==> config.mk <==
export PLATFORM = ihp-sg13g2
export DESIGN_NAME = pmem_arbiter
export DESIGN_NICKNAME = d
export VERILOG_FILES = /design/src/rtl/arb_pkg.sv /design/src/rtl/pmem_arb_pick.sv /design/src/rtl/pmem_arbiter.sv
export SDC_FILE = /design/constraint.sdc
export NUM_CORES = 1
export LEC_CHECK = 0
export BUFFER_PORTS_ARGS = -buffer_cell sg13g2_buf_2
export CAP_MARGIN = 20
export CORE_ASPECT_RATIO = 1.25
export CORE_MARGIN = 22
export CORE_UTILIZATION = 37
export DETAILED_ROUTE_END_ITERATION = 16
export GPL_ROUTABILITY_DRIVEN = 0
export SETUP_SLACK_MARGIN = 0.02
export SLEW_MARGIN = 20
export SYNTH_ARGS = -nofsm -noshare
export SYNTH_HDL_FRONTEND = slang
export SYNTH_SLANG_ARGS = --single-unit
==> constraint.sdc <==
create_clock -name clk -period 1.49 [get_ports clk]
set_input_delay 0.0745 -clock clk [delete_from_list [all_inputs] [get_ports clk]]
set_output_delay 0.0745 -clock clk [all_outputs]
set_load 0.05 [all_outputs]
==> src/rtl/arb_pkg.sv <==
// Shared types and default widths for the physical-memory arbiter.
package arb_pkg;

    typedef enum logic [1:0] {ARB_IDLE, ARB_BUSY, ARB_DONE} arb_state_t;
    typedef enum logic {SRC_I, SRC_D} arb_src_t;

    localparam int unsigned ARB_ADDR_W  = 16;
    localparam int unsigned ARB_LINE_W  = 128;
    localparam int unsigned ARB_TIMEOUT = 1023;

endpackage

==> src/rtl/pmem_arb_pick.sv <==
// Combinational winner select between the I-cache and D-cache requesters.
module pmem_arb_pick
    import arb_pkg::*;
#(
    parameter int unsigned FIXED_PRIO = 0
) (
    input  logic     i_req,
    input  logic     d_req,
    input  arb_src_t last_grant,
    output arb_src_t grant_c,
    output logic     valid_c
);

    // Contested cycle: D under fixed priority, otherwise whoever was not served last.
    always_comb begin
        grant_c = SRC_I;
        valid_c = i_req | d_req;
        if (i_req && d_req) begin
            if (FIXED_PRIO != 0) begin
                grant_c = SRC_D;
            end else begin
                grant_c = (last_grant == SRC_I) ? SRC_D : SRC_I;
            end
        end else if (d_req) begin
            grant_c = SRC_D;
        end
    end

endmodule

==> src/rtl/pmem_arbiter.sv <==
// Shares one registered physical-memory port between the I-cache and D-cache,
// with a sticky watchdog for transactions that never see pmem_resp.
module pmem_arbiter
    import arb_pkg::*;
#(
    parameter int unsigned ADDR_W     = ARB_ADDR_W,
    parameter int unsigned LINE_W     = ARB_LINE_W,
    parameter int unsigned FIXED_PRIO = 0,
    parameter int unsigned TIMEOUT    = ARB_TIMEOUT
) (
    input  logic              clk,
    input  logic              rst_n,
    input  logic              i_read,
    input  logic [ADDR_W-1:0] i_address,
    output logic              i_resp,
    output logic [LINE_W-1:0] i_rdata,
    input  logic              d_read,
    input  logic              d_write,
    input  logic [ADDR_W-1:0] d_address,
    input  logic [LINE_W-1:0] d_wdata,
    output logic              d_resp,
    output logic [LINE_W-1:0] d_rdata,
    output logic              pmem_read,
    output logic              pmem_write,
    output logic [ADDR_W-1:0] pmem_address,
    output logic [LINE_W-1:0] pmem_wdata,
    input  logic              pmem_resp,
    input  logic [LINE_W-1:0] pmem_rdata,
    output logic              err_timeout
);

    localparam int unsigned WD_W = $clog2(TIMEOUT + 1);

    arb_state_t      state, state_nxt;
    arb_src_t        owner_q, last_grant_q;
    arb_src_t        pick_grant_c;
    logic            pick_valid_c;
    logic [WD_W-1:0] wd_cnt_q;

    pmem_arb_pick #(
        .FIXED_PRIO (FIXED_PRIO)
    ) u_pick (
        .i_req      (i_read),
        .d_req      (d_read | d_write),
        .last_grant (last_grant_q),
        .grant_c    (pick_grant_c),
        .valid_c    (pick_valid_c)
    );

    always_ff @(posedge clk or negedge rst_n) begin
        if (!rst_n) begin
            state <= ARB_IDLE;
        end else begin
            state <= state_nxt;
        end
    end

    always_comb begin
        state_nxt = state;
        case (state)
            ARB_IDLE: if (pick_valid_c) state_nxt = ARB_BUSY;
            ARB_BUSY: if (pmem_resp)    state_nxt = ARB_DONE;
            ARB_DONE: state_nxt = ARB_IDLE;
            default:  state_nxt = ARB_IDLE;
        endcase
    end

    // Command, line and response registers; the watchdog counts completed BUSY cycles.
    always_ff @(posedge clk or negedge rst_n) begin
        if (!rst_n) begin
            owner_q      <= SRC_I;
            last_grant_q <= SRC_I;
            wd_cnt_q     <= '0;
            err_timeout  <= 1'b0;
            pmem_read    <= 1'b0;
            pmem_write   <= 1'b0;
            pmem_address <= '0;
            pmem_wdata   <= '0;
            i_resp       <= 1'b0;
            d_resp       <= 1'b0;
            i_rdata      <= '0;
            d_rdata      <= '0;
        end else begin
            i_resp <= 1'b0;
            d_resp <= 1'b0;
            case (state)
                ARB_IDLE: begin
                    if (pick_valid_c) begin
                        owner_q      <= pick_grant_c;
                        last_grant_q <= pick_grant_c;
                        wd_cnt_q     <= '0;
                        if (pick_grant_c == SRC_D) begin
                            // A simultaneous read and write-back is treated as a write.
                            pmem_address <= d_address;
                            pmem_wdata   <= d_wdata;
                            pmem_write   <= d_write;
                            pmem_read    <= !d_write;
                        end else begin
                            pmem_address <= i_address;
                            pmem_write   <= 1'b0;
                            pmem_read    <= 1'b1;
                        end
                    end
                end
                ARB_BUSY: begin
                    if (wd_cnt_q != WD_W'(TIMEOUT)) begin
                        wd_cnt_q <= wd_cnt_q + WD_W'(1);
                    end
                    if (wd_cnt_q == WD_W'(TIMEOUT - 1)) begin
                        err_timeout <= 1'b1;
                    end
                    if (pmem_resp) begin
                        pmem_read  <= 1'b0;
                        pmem_write <= 1'b0;
                        if (owner_q == SRC_D) begin
                            d_rdata <= pmem_rdata;
                            d_resp  <= 1'b1;
                        end else begin
                            i_rdata <= pmem_rdata;
                            i_resp  <= 1'b1;
                        end
                    end
                end
                default: begin
                end
            endcase
        end
    end

endmodule
== Word-level counts from Yosys, hierarchy flattened ==
Index checks and enable logic that the tools add are counted.
Word-level totals
  logic and storage cells: 56
  memories kept: 0
  register bits after elaboration: 418
  latch bits: 0
  bits in writable memories: 0
  output and inout port bits: 405
  input port bits: 294
  ROM bits: 0
Cells by class
  equal/unequal tests: 6
  order comparisons: 0
  div/mod/pow operators: 0
  mux-type cells: 22
  reduce and logical (&&, ||, !) cells: 12
  shift-type cells: 0
  multipliers: 0
  $add $sub $neg: 1
  bitwise gates (word level): 3
Operators with widths (count)
  $mux W10: 2
  $pmux W10 S2: 1
  $mux W16: 1
  $reduce_and A3 Y1: 5
  $mux W1: 13
  $add A10 B1 Y10 const B: 1
  $eq A10 B10 Y1 const B: 1
  $ne A10 B10 Y1 const B: 1
  $ne A2 B2 Y1 const B: 3
  $reduce_and A2 Y1: 3
  $mux W2: 2
  $pmux W1 S2: 2
  $pmux W2 S2: 1
  $eq A2 B1 Y1 const B: 1
  $logic_not A2 Y1: 1
  $or A1 B1 Y1: 2
  $reduce_bool A2 Y1: 1
  $logic_and A1 B1 Y1: 1
  $logic_not A1 Y1: 1
  $not A1 Y1: 1

== Longest topological paths before layout ==
Gate-level depths: netlist of the first run.
  word-level depth: 6
  gate-level depth with buffers: 8

== Hierarchy ==
A second synthesis of the first run with hierarchy kept.
Unflattened totals
  cell total of the unflattened synthesis: 998
  area, all modules: 30431.0 µm²
By module, submodules not included
  pmem_arbiter: cells an instance 995, instances 1, area an instance 30407.4 µm²
  pmem_arb_pick: cells an instance 3, instances 1, area an instance 23.6 µm²

== Least setup slack after synthesis of the first run ==
OpenSTA, ideal clock, no wires.
  path type: register -> register
  start: reg state[0]
  end: reg d_rdata[100]
  setup time: 0.123 ns
  cell stages (with the launch flop): 8
  slack: 0.341 ns
  period minus slack after synthesis: 1.149 ns
  data arrival time: 1.026 ns
  path through: dfrbpq_1 > nor2b_2 > buf_8 > nand2_2 > nor2_2 > buf_16 > buf_16 > mux2_1
Between the ends
  longest elaborated chain between the ends: 2
Ends and longest elaborated chain
  from (decl): RTL line pmem_arbiter.sv:34  | arb_state_t state, state_nxt;
  from (signal assigned): RTL line pmem_arbiter.sv:54  | state <= state_nxt;
  $eq A2 B1 Y1: RTL line pmem_arbiter.sv:86  | case (state)
  $reduce_and A3 Y1 (no line)
  to (signal assigned): RTL line pmem_arbiter.sv:116  | d_rdata <= pmem_rdata;
  to (decl): RTL line pmem_arbiter.sv:22  | output logic [LINE_W-1:0] d_rdata,
No other way between the ends.
A chain may end at the register's enable or synchronous reset.

== Worst setup path in the final report of the first run ==
  start: reg state[0]
  end: reg d_rdata[45]
Same word-level chain as after synthesis.

==> metrics, run 1 <==
Num CTS Buffers=62; vias in the first global route=14,000; fill count=3,860; Buf+Inv Stages, Crit Path=3; post-route cell area=0.0439 mm^2; top_reg_cell synth=dfrbpq_1; core area=0.0812 mm^2; Clock Latency Late Sink=0.29 ns; CP cell instances=nor2b_2, nand2_2, nor2_2, buf_8, buf_4, buf_1, mux2_1; setup violators final=0; H-tree Lvls=3; max-cap violation count=0; 1st-iter DRT viols=617; Post-DP HPWL=68.2 mm; first drt pass iteration count=4; CP max-delay cell=dfrbpq_1; Hold Path Class=in -> reg; Die Area=0.109 mm^2; fraction of layout cells with a size suffix above 1=39.4%; Compound-Gate Fraction of Synth Area=0.591%; vias=12,400; Final Hold Vio Count=0; num ports=699; CP Max Fanout=8; CTS sink count=418; Avg Cell Area, Syn=31.4 um^2; Yosys reg bits=418; ANT nets after route=0; vias per cell=5.90; Critical Path RT=1.65 ns; Post-Place Setup Slack=0.131 ns; outcome=finished, final reports clean; Simple-Gate Fraction of Synth Area=1.56%; Synthesized Nets=1,262; final net count=2,396; diode count=0; CP startpoint kind=register; worst vdd ir=16.3 mV; Pins Over Slew Limit=0; post-synthesis xor/xnor area fraction=0.0955%; # Post-CTS Setup Buffers=0; row cnt=84; storage element area=0.0205 mm^2; max-fanout violation count=0; Fmax=0.742 GHz; most frequent cells in the layout=buf_2 (736), dfrbpq_1 (418), mux2_1 (417); PwrDens=1290 mW/mm^2; crit share post-route=90.5%; largest family of logic cells by synthesized area=multiplexers; mux share of post-synthesis cell area=24.9%; slew margin rel.=89.1%; cts repair resizes=0; CTS tree=done; Tightest Pin Transition=0.274 ns; CP Capture Type=register; CP delay by family, top=buffers and inverters; first-pass GRT wire length=124 mm; CTS max path bufs=3; Final WS setup=0.142 ns; Placed Area=0.0367 mm^2; Die H=364 um; # DRC=0; PortBufs=698; Initial Util=37.4%; drt wl/cell=42.9 um; WS Path Type=reg -> reg; initial antenna violation count=0; cell area after synthesis=0.0304 mm^2; reg2reg path depth=7; Distinct cells, synth=29; Root Buffer=buf_16; Routed Wire Length=90.4 mm; Tapcells=0; hold path cells=3; Multi-input gate area=0.00825 mm^2; WP depth=7; Largest stage delay, worst path=0.22 ns; minimum clock period after layout=1.35 ns; total track usage=10.4%; Pleak=2820 nW; Post-Syn Instances=968; Synthesis Warnings=1; clock transition at the registers of the reported paths=0.03 ns; largest net degree at the start of global routing=9; grt total ovfl=0; CP Data Arrival Time=1.51 ns; most common cell after layout, fill and taps aside=buf_2; Area growth syn-to-layout=44.4%; sequential share of the synthesized area=67.4%; Setup Skew=0.00820 ns; RSZ-0062 raised after global routing=no; die span in x=300 um; final setup TNS=0 ns
## report_power, final
part           switching [mW]  total (mW)  internal (mW)
clock                    3.31        9.74           6.43
combinational            14.0        21.8           7.72
sequential               2.21        25.0           22.8
## worst min-delay path: cells and delay by family
family / cells / cell delay [ns]
multiplexers: 2 / 0.17
buffers and inverters: 1 / 0.05
## flip-flops by register name (all words and copies together) (netlist names)
signal,count
pmem_read,1
d_resp,1
pmem_wdata,128
last_grant_q,1
i_rdata,128
pmem_address,16
wd_cnt_q,10
i_resp,1
err_timeout,1
pmem_write,1
state,2
d_rdata,128
## kinds of logic after synthesis
kind of cell / count (synthesis)
AND/OR/NAND/NOR: 50
buffers and inverters: 62
multiplexers: 417
flip-flops: 418
AO/OA/AOI/OAI: 19
XOR/XNOR: 2
## stage by stage
| stage | util (%) | cells | total power [mW] | hold slack (ns) |
|---|---|---|---|---|
| finish | 54.0 | 2104 | 56.5 | 0.0794 |
| floorplan | - | 968 | 39.4 | 0.157 |
| global route | 54.0 | 2104 | 58.1 | 0.0418 |
| CTS | 54.0 | 2104 | 56.2 | 0.0357 |
| global placement | 45.1 | 1780 | 45.8 | 0.252 |
| detailed placement | 45.1 | 1780 | 46.0 | 0.252 |
## path summary, 6_finish.rpt
| kind | start | slack [ns] | end |
|---|---|---|---|
| min in group asynchronous | rst_n | 0.19 | d_rdata[81]$_DFFE_PN0P_ |
| setup / recovery | state[0]$_DFFE_PN0P_ | 0.14 | d_rdata[45]$_DFFE_PN0P_ |
| hold / removal | i_address[2] | 0.08 | pmem_address[2]$_DFFE_PN0P_ |
| setup reg to reg | state[0]$_DFFE_PN0P_ | 0.14 | d_rdata[45]$_DFFE_PN0P_ |
| max in group asynchronous | rst_n | 0.78 | i_rdata[90]$_DFFE_PN0P_ |
| hold reg to reg | err_timeout$_DFFE_PN0P_ | 0.28 | err_timeout$_DFFE_PN0P_ |
## layer usage
metal / wire length [um] / GRT usage (%) / vias up
Metal4: 1230 / 0.153 / 10
Metal1: - / - / 6067
Metal3: 52200 / 21.1 / 242
Metal2: 36800 / 19.9 / 6086
Metal5: 133 / 0 / -
## area by class of cell
class | instances | area share (%)
Clock buffer | 66 | 6.82
Sequential cell | 418 | 46.7
Multi-Input combinational cell | 488 | 18.8
Inverter | 6 | 0.0744
Timing Repair Buffer | 1126 | 27.6
## repair_timing
action,CTS,global route
endpoints found under the setup margin,0,0
hold buffers,258,0
endpoints found under the hold margin,387,0
## cells in the mapped netlist, types with 2 or more instances
cell      instances  area [um^2]
nand2b_1          4         36.3
buf_8            18          425
buf_2             7         63.5
dfrbpq_1        418        20500
inv_1             6         32.7
nand3_1          12          109
nand3b_1          2         25.4
mux2_1          417         7570
nor3_1            3         27.2
o21ai_1          13          118
and3_1            2         25.4
buf_1             6         43.5
nand4_1           4         43.5
nand2_1           9         65.3
buf_16           24         1090
or3_2             2         29.0
a22oi_1           2         21.7
nor2_1            5         36.3
a21oi_1           3         27.2
nor2_2            2         21.8
No activity file was read; power rests on OpenSTA's default activity.
==> run 2, diff against run 1 <==
--- a/config.mk
+++ b/config.mk
@@ -12,6 +12,7 @@
 export CORE_UTILIZATION = 37
 export DETAILED_ROUTE_END_ITERATION = 16
 export GPL_ROUTABILITY_DRIVEN = 0
+export RECOVER_POWER = 50
 export SETUP_SLACK_MARGIN = 0.02
 export SLEW_MARGIN = 20
 export SYNTH_ARGS = -nofsm -noshare
==> metrics, run 2 (synthesis gave the netlist of run 1 again) <==
final setup TNS=0 ns (unchanged); 1st-iter DRT viols=569 (-7.8%); minimum clock period after layout=1.34 ns (-0.00471 ns); largest net degree at the start of global routing=9 (unchanged); Critical Path RT=1.65 ns (about the same); Layout Utilization=53.5% (-0.56 points); first-pass GRT wire length=124 mm (unchanged); Multi-input gate area=0.00825 mm^2 (unchanged); CP Capture Type=register; storage element area=0.0205 mm^2 (unchanged); Fmax=0.744 GHz (+0.35%); fill count=3,985 (+3.2%); Metal3 wire length=52.2 mm (about the same); Tightest Pin Transition=0.313 ns (+0.0384 ns); Initial Util=37.4% (unchanged); first drt pass iteration count=5 (+1); Root Buffer=buf_16; Pins Over Slew Limit=0 (unchanged); Tapcells=0 (unchanged); vias per cell=5.87 (-0.44%); Regs by FF count=d_rdata: 128 flops, i_rdata: 128 flops, pmem_wdata: 128 flops; fraction of layout cells with a size suffix above 1=29.1% (-10 points); max-fanout violation count=0 (unchanged); most common cell after layout, fill and taps aside=buf_2; H-tree Lvls=3 (unchanged); Num CTS Buffers=62 (unchanged); vias in the first global route=14,000 (unchanged); Final Hold Vio Count=0 (unchanged); setup violators final=0 (unchanged); CP Data Arrival Time=1.50 ns (about the same); core area=0.0812 mm^2 (unchanged); non-filler cells, final=2,104 (unchanged); Die Area=0.109 mm^2 (unchanged); wire length on Metal2=36.4 mm (-0.90%); vias=12,400 (-0.44%); ANT nets after route=0 (unchanged); Area growth syn-to-layout=42.9%; Clock Latency Late Sink=0.28 ns (about the same); num ports=699 (unchanged); max layer used=Metal5; initial antenna violation count=0 (unchanged); Pleak=2820 nW (about the same); Post-DP HPWL=68.2 mm (unchanged); crit share post-route=90.2% (-0.32 points); reg2reg path depth=7 (unchanged); CP startpoint kind=register; drt wl/cell=42.9 um (-0.20%); # DRC=0 (unchanged); PortBufs=698 (unchanged); slew margin rel.=87.5% (-1.5 points); grt total ovfl=0 (unchanged); CTS max path bufs=3 (unchanged); die span in x=300 um (unchanged); WS Path Type=reg -> reg; clock transition at the registers of the reported paths=0.03 ns (about the same); max-cap violation count=0 (unchanged); most frequent cells in the layout=buf_2 (526), dfrbpq_1 (418), mux2_1 (417); Setup Skew=0.00689 ns (-0.00131 ns); worst vdd ir=15.6 mV (-4.0%); cts repair resizes=0 (unchanged); Die H=364 um (unchanged); DR WL Metal4=1.44 mm (+17%); total track usage=10.4% (unchanged); RSZ-0062 raised after global routing=no; outcome=finished, final reports clean; diode count=0 (unchanged); CTS tree=done; Hold Path Class=in -> reg; row cnt=84 (unchanged); CP Max Fanout=8 (unchanged); PwrDens=1290 mW/mm^2 (-0.18%); Routed Wire Length=90.2 mm (-0.20%); hold path cells=3 (unchanged); CTS sink count=418 (unchanged); final net count=2,396 (unchanged); DP Cell Count=1,780 (unchanged)
[run 2: cell count changes in the layout (fill, tap and decap cells not counted)]
cell and change:
buf_4 -1, buf_8 -4, buf_1 +215, buf_2 -210
[run 2: metal layers]
| layer | track usage, % | vias up |
|---|---|---|
| Metal1 | - | 6071 |
| Metal2 | 19.9 | 6033 |
| Metal3 | 21.1 | 241 |
| Metal4 | 0.153 | 6 |
| Metal5 | 0 | - |
[run 2: where the power goes]
group          internal [mW]  switching (mW)  total, mW
clock network           6.43            3.30       9.74
registers               22.8            2.17       25.0
logic                   7.11            14.0       21.1
[run 2: final cells by class]
class / count / share of cell area (%)
sequential: 418 / 47.2
clock buffer: 66 / 6.89
inverter: 6 / 0.0752
multi-input combinational: 488 / 19.0
timing repair buffer: 1126 / 26.9
[run 2: path summary, 6_finish.rpt]
kind | startpoint | to | slack (ns)
min in group asynchronous | rst_n | i_rdata[49]$_DFFE_PN0P_ | 0.34
max in group asynchronous | rst_n | d_rdata[116]$_DFFE_PN0P_ | 0.33
worst max register to register | state[0]$_DFFE_PN0P_ | d_rdata[45]$_DFFE_PN0P_ | 0.15
worst min register to register | err_timeout$_DFFE_PN0P_ | err_timeout$_DFFE_PN0P_ | 0.28
worst max-delay path | state[0]$_DFFE_PN0P_ | d_rdata[45]$_DFFE_PN0P_ | 0.15
worst min-delay path | i_address[2] | pmem_address[2]$_DFFE_PN0P_ | 0.08
[run 2: stage by stage]
| stage | hold WS (ns) | power [mW] | setup WS [ns] | area, um^2 |
|---|---|---|---|---|
| after global routing | 0.0418 | 57.5 | 0.0369 | 43400 |
| after CTS | 0.0357 | 56.2 | 0.137 | 43900 |
| final | 0.0798 | 55.9 | 0.146 | 43400 |
| after detailed placement | 0.252 | 46.0 | 0.131 | 36700 |
| after global placement | 0.252 | 45.8 | 0.151 | 36700 |
| after floorplan | 0.157 | 39.4 | 0.341 | 30400 |
[run 2: repair_timing]
action | CTS | global route
hold endpoints to repair | 387 | 0
hold buffers | 258 | 0
setup buffers | 0 | 0
[run 2: worst max-delay path, stage by stage (launching register included)]
cell and delay [ns]:
dfrbpq_1 0.22, nor2b_2 0.15, nand2_2 0.10, nor2_2 0.08, buf_8 0.11, buf_4 0.14
buf_1 0.20, mux2_1 0.21
